$ cat src/rtl/seq_gen_serial_if.sv
// seq_gen_serial_if: control/serial bundle between a controller (master) and seq_gen_serial (slave).
//   start, pattern, repeat_cnt, msb_first : controller -> generator
//   x, x_valid, busy, done                : generator -> controller / downstream detector
interface seq_gen_serial_if #(
  parameter int WIDTH = 8,
  parameter int CNT_W = 4
);
  logic             start;
  logic [WIDTH-1:0] pattern;
  logic [CNT_W-1:0] repeat_cnt;
  logic             msb_first;
  logic             x;
  logic             x_valid;
  logic             busy;
  logic             done;
  modport master (output start, pattern, repeat_cnt, msb_first, input x, x_valid, busy, done);
  modport slave  (input start, pattern, repeat_cnt, msb_first, output x, x_valid, busy, done);
endinterface

$ cat src/rtl/seq_gen_serial.sv
// seq_gen_serial: serial bit-pattern transmitter, repeats a captured pattern a programmable number of passes.
//   clk, rst : clock and asynchronous active-high reset
//   bus      : seq_gen_serial_if.slave (start/pattern/repeat_cnt/msb_first in; x/x_valid/busy/done out)
//   Optional macro SEQ_GEN_PARITY_EN appends an even-parity bit after each pass.
module seq_gen_serial #(
  parameter int WIDTH = 8,
  parameter int CNT_W = 4
) (
  input logic             clk,
  input logic             rst,
  seq_gen_serial_if.slave bus
);
`ifdef SEQ_GEN_PARITY_EN
  localparam int LEN = WIDTH + 1;
`else
  localparam int LEN = WIDTH;
`endif
  localparam int BW = $clog2(LEN);
  typedef enum logic [1:0] {IDLE, SHIFT, DONE} state_t;
  state_t           state_q, state_d;
  logic [WIDTH-1:0] pat_q, pat_d, sh_q, sh_d;
  logic             msb_q, msb_d;
  logic [BW-1:0]    bit_q, bit_d;
  logic [CNT_W-1:0] pass_q, pass_d;
  logic             x_q, x_d, xv_q, xv_d, busy_q, busy_d, done_q, done_d;
  logic [WIDTH-1:0] src, load_sh;
  logic             src_msb, load_x, next_x;
  // Loads come from the bus in IDLE and from the captured copy on a pass reload.
  assign src     = state_q == IDLE ? bus.pattern : pat_q;
  assign src_msb = state_q == IDLE ? bus.msb_first : msb_q;
  assign load_x  = src_msb ? src[WIDTH-1] : src[0];
  assign load_sh = src_msb ? src << 1 : src >> 1;
`ifdef SEQ_GEN_PARITY_EN
  assign next_x = bit_q == BW'(WIDTH - 1) ? ^pat_q : (msb_q ? sh_q[WIDTH-1] : sh_q[0]);
`else
  assign next_x = msb_q ? sh_q[WIDTH-1] : sh_q[0];
`endif
  always_comb begin
    state_d = state_q;
    pat_d   = pat_q;
    sh_d    = sh_q;
    msb_d   = msb_q;
    bit_d   = bit_q;
    pass_d  = pass_q;
    x_d     = 1'b0;
    xv_d    = 1'b0;
    busy_d  = 1'b0;
    done_d  = 1'b0;
    case (state_q)
      IDLE: if (bus.start) begin
        state_d = SHIFT;
        pat_d   = bus.pattern;
        msb_d   = bus.msb_first;
        pass_d  = bus.repeat_cnt == '0 ? CNT_W'(1) : bus.repeat_cnt;
        sh_d    = load_sh;
        bit_d   = '0;
        x_d     = load_x;
        xv_d    = 1'b1;
        busy_d  = 1'b1;
      end
      SHIFT: if (bit_q == BW'(LEN - 1)) begin
        if (pass_q > CNT_W'(1)) begin
          pass_d = pass_q - 1'b1;
          sh_d   = load_sh;
          bit_d  = '0;
          x_d    = load_x;
          xv_d   = 1'b1;
          busy_d = 1'b1;
        end else begin
          state_d = DONE;
          done_d  = 1'b1;
        end
      end else begin
        bit_d  = bit_q + 1'b1;
        sh_d   = msb_q ? sh_q << 1 : sh_q >> 1;
        x_d    = next_x;
        xv_d   = 1'b1;
        busy_d = 1'b1;
      end
      default: state_d = IDLE;
    endcase
  end
  always_ff @(posedge clk or posedge rst) begin
    if (rst) begin
      state_q <= IDLE;
      pat_q   <= '0;
      sh_q    <= '0;
      msb_q   <= 1'b0;
      bit_q   <= '0;
      pass_q  <= '0;
      x_q     <= 1'b0;
      xv_q    <= 1'b0;
      busy_q  <= 1'b0;
      done_q  <= 1'b0;
    end else begin
      state_q <= state_d;
      pat_q   <= pat_d;
      sh_q    <= sh_d;
      msb_q   <= msb_d;
      bit_q   <= bit_d;
      pass_q  <= pass_d;
      x_q     <= x_d;
      xv_q    <= xv_d;
      busy_q  <= busy_d;
      done_q  <= done_d;
    end
  end
  assign bus.x       = x_q;
  assign bus.x_valid = xv_q;
  assign bus.busy    = busy_q;
  assign bus.done    = done_q;
endmodule

$ cat src/flat_wrapper.sv
// flat-port wrapper written by rule: the top's interface ports become plain ports
module seq_gen_serial_flat 
#(
  parameter int WIDTH = 8,
  parameter int CNT_W = 4
)
  (clk, rst, bus_start, bus_pattern, bus_repeat_cnt, bus_msb_first, bus_x, bus_x_valid, bus_busy, bus_done);
  seq_gen_serial_if #(.WIDTH(WIDTH), .CNT_W(CNT_W)) bus_i ();
  input logic clk;
  input logic rst;
  input wire logic [$bits(bus_i.start)-1:0] bus_start;
  input wire logic [$bits(bus_i.pattern)-1:0] bus_pattern;
  input wire logic [$bits(bus_i.repeat_cnt)-1:0] bus_repeat_cnt;
  input wire logic [$bits(bus_i.msb_first)-1:0] bus_msb_first;
  output wire logic [$bits(bus_i.x)-1:0] bus_x;
  output wire logic [$bits(bus_i.x_valid)-1:0] bus_x_valid;
  output wire logic [$bits(bus_i.busy)-1:0] bus_busy;
  output wire logic [$bits(bus_i.done)-1:0] bus_done;
  assign bus_i.start = bus_start;
  assign bus_i.pattern = bus_pattern;
  assign bus_i.repeat_cnt = bus_repeat_cnt;
  assign bus_i.msb_first = bus_msb_first;
  assign bus_x = bus_i.x;
  assign bus_x_valid = bus_i.x_valid;
  assign bus_busy = bus_i.busy;
  assign bus_done = bus_i.done;
  seq_gen_serial #(.WIDTH(WIDTH), .CNT_W(CNT_W)) u_core (.clk(clk), .rst(rst), .bus(bus_i));
endmodule
$ cat config.mk
export PLATFORM = ihp-sg13g2
export DESIGN_NAME = seq_gen_serial_flat
export DESIGN_NICKNAME = d
export VERILOG_FILES = /design/src/rtl/seq_gen_serial_if.sv /design/src/rtl/seq_gen_serial.sv /design/src/flat_wrapper.sv
export SDC_FILE = /design/constraint.sdc
export NUM_CORES = 1
export LEC_CHECK = 0
export ABC_CLOCK_PERIOD_IN_PS = 1610
export BUFFER_PORTS_ARGS = -buffer_cell sg13g2_buf_2
export CORE_MARGIN = 20
export CORE_UTILIZATION = 63
export DETAILED_ROUTE_END_ITERATION = 7
export GPL_ROUTABILITY_DRIVEN = 0
export PLACE_DENSITY = 0.95
export SLEW_MARGIN = 0
export SYNTH_ARGS = -nofsm -noshare
export SYNTH_HDL_FRONTEND = slang
export SYNTH_SLANG_ARGS = --single-unit
export TNS_END_PERCENT = 100
$ cat constraint.sdc
create_clock -name clk -period 1.61 [get_ports clk]
set_input_delay 0.161 -clock clk [delete_from_list [all_inputs] [get_ports clk]]
set_output_delay 0.161 -clock clk [all_outputs]
set_load 0.1 [all_outputs]
==> results of run 1 <==
cell type report:
class,count,area [um2],area share (%)
clock buffer,9,131,3.86
clock inverter,3,16.3,0.483
inverter,7,38.1,1.13
multi-input combinational,111,1500,44.4
sequential,29,1420,42.0
timing repair buffer,32,274,8.11
stage by stage:
step,setup WS [ns],hold WS (ns)
after global placement,0.437,0.299
after CTS,0.332,0.138
after global routing,0.218,0.135
after floorplan,0.556,0.278
after detailed placement,0.350,0.317
final,0.305,0.148
metal layers:
layer   vias up  wire length, um
Metal3       22             2280
Metal5        -                0
Metal4        0              131
Metal1      653                -
Metal2      591             2600
placed cells by master (no fill, tap or decap):
cell,instances
buf_1,12
and4_2,1
inv_1,10
nand2_1,6
a22oi_1,2
or3_1,1
mux2_1,50
dfrbpq_1,29
a21o_1,2
o21ai_1,7
buf_4,10
nand3_1,3
a21oi_1,6
and2_1,1
buf_2,19
and3_1,1
nand2b_1,6
nor2b_1,4
xnor2_1,1
mux2_2,1
nor4_1,1
a221oi_1,3
nor3_1,6
nand3b_1,1
nor2_1,7
or2_1,1
power by group:
group | switching (W) | total (W) | internal (W)
clock network | 0.000173 | 0.000382 | 0.000209
registers | 0.000131 | 0.00142 | 0.00128
logic | 0.000323 | 0.000756 | 0.000433
total | 0.000628 | 0.00255 | 0.00193
kinds of logic (layout without fill, tap and decap cells):
kind of cell / after synthesis / in the layout / synth area share, %
AND/OR/NAND/NOR: 39 / 39 / 11.4
AO/OA/AOI/OAI: 20 / 20 / 6.80
XOR/XNOR: 1 / 1 / 0.473
flip-flops: 29 / 29 / 46.3
multiplexers: 51 / 51 / 30.2
buffers and inverters: 16 / 51 / 4.73
worst min-delay path by stage:
stage | start | end | slack [ns]
global route | bus_pattern[6] | u_core.pat_q[6]$_DFFE_PP0P_ | 0.14
CTS | bus_pattern[6] | u_core.pat_q[6]$_DFFE_PP0P_ | 0.14
global placement | u_core.bit_q[2]$_DFFE_PP0P_ | u_core.bit_q[2]$_DFFE_PP0P_ | 0.30
floorplan | u_core.bit_q[2]$_DFFE_PP0P_ | u_core.bit_q[2]$_DFFE_PP0P_ | 0.28
detailed placement | u_core.sh_q[0]$_DFFE_PP0P_ | u_core.sh_q[0]$_DFFE_PP0P_ | 0.32
finish | bus_pattern[6] | u_core.pat_q[6]$_DFFE_PP0P_ | 0.15
registers in the layout (all words and copies together), names as in the netlist:
register and count:
u_core.sh_q 8, u_core.bus.done 1, u_core.pat_q 8, u_core.bus.x 1, u_core.bus.x_valid 1, u_core.pass_q 4
u_core.msb_q 1, u_core.state_q 2, u_core.bit_q 3
worst register-to-register path, delay by kind of cell (launching register included):
| family | cells | stage delay, ns |
|---|---|---|
| compound gates | 2 | 0.26 |
| buf+inv | 4 | 0.67 |
| flops | 1 | 0.21 |
| simple gates | 1 | 0.04 |
==> flow_summary.ini, run 1 <==
[status]
status = finished clean

[timing]
finalCritPeriodShare_pct = 81.1
worstMarginPinSlew_ns = 0.248
clock.fmax_ghz = 0.766
rsz0062_at_grt = no
fanout_violations = 0
relSlewSlack_pct = 90.1
period_needed_ns = 1.31
tns_ns = 0
setup_viol = 0
hold_viol = 0
finalClockSkew_ns = 0.00479
slew_violations = 0

[worst_setup_path]
endpoint = u_core.sh_q[7]$_DFFE_PP0P_
crit_cells = 7
crit_path_max_fanout = 8
crit_buf_inv = 4
crit_arrival_ns = 1.40
crit_type = reg2reg
reg2reg_depth = 7
r2r_end = u_core.sh_q[7]$_DFFE_PP0P_
rrSetupSlack_ns = 0.30
cp-start-kind = flip-flop
reg2reg_from = u_core.state_q[0]$_DFFE_PP0P_
crit_chain = buf_1 > inv_1 > a221oi_1 > buf_1 > buf_1 > nor2_1 > a21oi_1
cp_slowest_cell = buf_1
worst_ep_required_time_ns = 1.70
cpMostUsedCell = buf_1
critPathMaxStageDelay_ns = 0.24
path_delay_family = buffers and inverters
critPathCaptureType = flip-flop
setup.worst_path.start = u_core.state_q[0]$_DFFE_PP0P_

[floorplanning]
core_um2 = 4470
initial_core_util_pct = 68.6
die-area_um2 = 12000
die_y_um = 110
tap_cells = 0
pin_count = 20
chipWidth_um = 110
rows = 17

[detailed_routing]
antenna_left = 0
wl_per_cell_um = 26.2
routed_wl_mm = 5.00
drt-initial-drc-count = 78
post-route-drc-count = 0
drtPass1Iterations = 4
via_per_inst = 6.63
num_vias = 1266

[finish]
diodes = 0
fin_util_pct = 75.6
fill_cells = 182
area_growth_syn_to_layout_pct = 10.2
fin_area_um2 = 3380
drive_above_1_share_pct = 16.2
nNetsFinal = 206
finalNonFillerCells = 191

[grt]
grt_antenna_before_repair = 0
grt_use_metal4_pct = 0
grt_max_degree = 9
grt_pass1_wl_mm = 7.97
metal2_usage_pct = 15.2
track_usage_pct = 5.94
grt-busiest-layer = Metal2
grt-ovfl-total = 0
grt_pass1_vias = 1304
grtUsagemetal3_pct = 9.31

[worst_hold_path]
hold_depth = 2
hold_class = in2reg

[pwr]
ir_drop_mv = 3.30
power_w = 0.00255
power.density_nw_per_um2 = 756
power.leakage_nw = 91.0

[yosys]
syn_nets = 172
synth_flop_cell = dfrbpq_1
synth_area_leaders = dfrbpq_1 (46%), mux2_1 (30%), o21ai_1 (2.1%)
synth_top_area_cell = dfrbpq_1
synth_commonest_cells = mux2_1 (50), dfrbpq_1 (29), inv_1 (7), nor2_1 (7), o21ai_1 (7)
synth_seq_cells = 29
avgSynthCellArea_um2 = 19.7
yosysTopAreaCellShare_pct = 46.3
synth_cell_type_count = 26
synth_warnings = 1
post-synth-top-count-cell = mux2_1
synthCells = 156
synth_seq_area_share_pct = 46.3
synth_area_um2 = 3070

[place]
place_area_um2 = 3230
portBuffers = 19
hpwlAfterDp_mm = 3.78
dp.cells = 179

[clock_tree]
post_cts_resized = 0
cts_buffer_depth = 2
numCtsBuffers = 9
cts.sinks = 29
root_buffer = buf_4
clock_latency_ns = 0.21
cts_setup_buffers = 0
cts_tree = done
clk_pin_slew_worst_paths_ns = 0.04
htree_num_levels = 3
ctsHoldBuffers = 0

[job]
maxCapViolations = 0
Note: power is estimated with default switching activity, not from simulation.
==> run 2: changes to the inputs <==
--- a/config.mk
+++ b/config.mk
@@ -5,13 +5,13 @@
 export SDC_FILE = /design/constraint.sdc
 export NUM_CORES = 1
 export LEC_CHECK = 0
-export ABC_CLOCK_PERIOD_IN_PS = 1610
+export ABC_CLOCK_PERIOD_IN_PS = 1170
 export BUFFER_PORTS_ARGS = -buffer_cell sg13g2_buf_2
 export CORE_MARGIN = 20
-export CORE_UTILIZATION = 63
+export CORE_UTILIZATION = 53
 export DETAILED_ROUTE_END_ITERATION = 7
 export GPL_ROUTABILITY_DRIVEN = 0
-export PLACE_DENSITY = 0.95
+export PLACE_DENSITY = 0.89
 export SLEW_MARGIN = 0
 export SYNTH_ARGS = -nofsm -noshare
 export SYNTH_HDL_FRONTEND = slang
==> constraint.sdc (replaced) <==
create_clock -name clk -period 1.17 [get_ports clk]
set_input_delay 0.117 -clock clk [delete_from_list [all_inputs] [get_ports clk]]
set_output_delay 0.117 -clock clk [all_outputs]
set_load 0.1 [all_outputs]
==> flow_summary.ini, run 2 (synthesized netlist as in run 1, its figures left out) <==
[status]
status = finished clean

[finish]
area_growth_syn_to_layout_pct = 11.7
drive_above_1_share_pct = 17.3
diodes = 0
top_regs = u_core.pat_q (8), u_core.sh_q (8), u_core.pass_q (4)
mostFrequentLayoutCells = mux2_1 (50), dfrbpq_1 (29), buf_2 (23), buf_1 (15), inv_1 (10)
nNetsFinal = 212
layout_commonest_cell = mux2_1

[place]
hpwlAfterDp_mm = 4.10
portBuffers = 19

[worst_setup_path]
cp-start-kind = flip-flop
worst_ep_required_time_ns = 1.27
path_delay_family = multiplexers
cp_slowest_cell = dfrbpq_1
crit_chain = nand3_1 > nand2_1 > buf_2 > mux2_1 > mux2_2
crit_path_max_fanout = 8
crit_buf_inv = 1
crit_type = reg2reg
crit_arrival_ns = 1.21
critPathCaptureType = flip-flop
critPathMaxStageDelay_ns = 0.24

[timing]
hold_viol = 0
rsz0062_at_grt = no
slew_violations = 0
clock.fmax_ghz = 0.903
tns_ns = 0
relSlewSlack_pct = 90.2
finalCritPeriodShare_pct = 94.7
fanout_violations = 0
setup_viol = 0
finalClockSkew_ns = 0.00588
worstMarginPinSlew_ns = 0.247
period_needed_ns = 1.11

[grt]
grt_pass1_vias = 1382
grt_pass1_wl_mm = 8.78
grt_antenna_before_repair = 0
grt_max_degree = 9
track_usage_pct = 5.88
grt-ovfl-total = 0

[clock_tree]
cts_setup_buffers = 0
ctsHoldBuffers = 0
clk_pin_slew_worst_paths_ns = 0.04
cts_tree = done
clock_latency_ns = 0.22
numCtsBuffers = 9
cts_buffer_depth = 2
htree_num_levels = 3
post_cts_resized = 0
cts.sinks = 29
root_buffer = buf_4

[detailed_routing]
antenna_left = 0
drtPass1Iterations = 4
drt-initial-drc-count = 52
wl_per_cell_um = 26.4
num_vias = 1320
wl_metal4_um = 168
via_per_inst = 6.70
dr_wl_metal3_mm = 2.03
wl_metal2_mm = 3.01
post-route-drc-count = 0
routed_wl_mm = 5.21

[floorplanning]
die-area_um2 = 13500
die_y_um = 116
initial_core_util_pct = 56.3
pin_count = 20
chipWidth_um = 116
core_um2 = 5450
rows = 19
tap_cells = 0

[pwr]
power_w = 0.00354
power.leakage_nw = 148
power.density_nw_per_um2 = 1030
ir_drop_mv = 6.70

[worst_hold_path]
hold_class = in2reg

[job]
maxCapViolations = 0
-- run 2: cell types whose count changed in the layout (fill, tap and decap cells not counted), sizes merged --
cell | previous run | this run
buf | 41 | 47
-- run 2: where the power goes --
part / total (W) / switching, W / internal [W]
registers: 0.00195 / 0.000178 / 0.00177
logic: 0.00108 / 0.000465 / 0.000610
clock network: 0.000515 / 0.000228 / 0.000288
total: 0.00354 / 0.000870 / 0.00267
-- run 2: final timing paths --
check	slack [ns]	to	from	cells past startpoint
worst min register to register	0.32	u_core.sh_q[0]$_DFFE_PP0P_	u_core.sh_q[0]$_DFFE_PP0P_	2
min in group asynchronous	0.21	u_core.bus.x_valid$_DFF_PP0_	rst	2
worst min-delay path	0.11	u_core.pat_q[4]$_DFFE_PP0P_	bus_pattern[4]	2
max in group asynchronous	0.66	u_core.bit_q[1]$_DFFE_PP0P_	rst	3
worst max register to register	0.06	u_core.sh_q[2]$_DFFE_PP0P_	u_core.bit_q[0]$_DFFE_PP0P_	5
worst max-delay path	0.06	u_core.sh_q[2]$_DFFE_PP0P_	u_core.bit_q[0]$_DFFE_PP0P_	5
-- run 2: final cells by class --
type	instances	area, um2
Multi-Input combinational cell	111	1500
Sequential cell	29	1420
Inverter	7	38.1
Timing Repair Buffer	38	318
Fill cell	261	2020
Clock buffer	9	131
Clock inverter	3	16.3
-- run 2: worst reg2reg max path, stage delays in order, from the launching register on --
cell      delay, ns
dfrbpq_1       0.24
nand3_1        0.19
nand2_1        0.08
buf_2          0.15
mux2_1         0.19
mux2_2         0.13
-- run 2: per-layer routing --
layer	vias up	share of wire [%]	track usage (%)
Metal1	667	-	-
Metal2	622	58	16.5
Metal3	31	39	8.13
Metal4	0	3.2	0
Metal5	-	0	0
-- run 2: per-stage QoR --
stage | instances | hold WS [ns] | setup slack [ns] | util (%) | area, um2
after floorplan | 156 | 0.246 | 0.116 | - | 3070
after global placement | 185 | 0.301 | 0.131 | 60.1 | 3270
after detailed placement | 185 | 0.315 | 0.0811 | 60.1 | 3270
after CTS | 197 | 0.0971 | 0.0724 | 62.8 | 3420
after global routing | 197 | 0.0868 | 0.00631 | 62.9 | 3420
final | 197 | 0.111 | 0.0625 | 62.9 | 3420
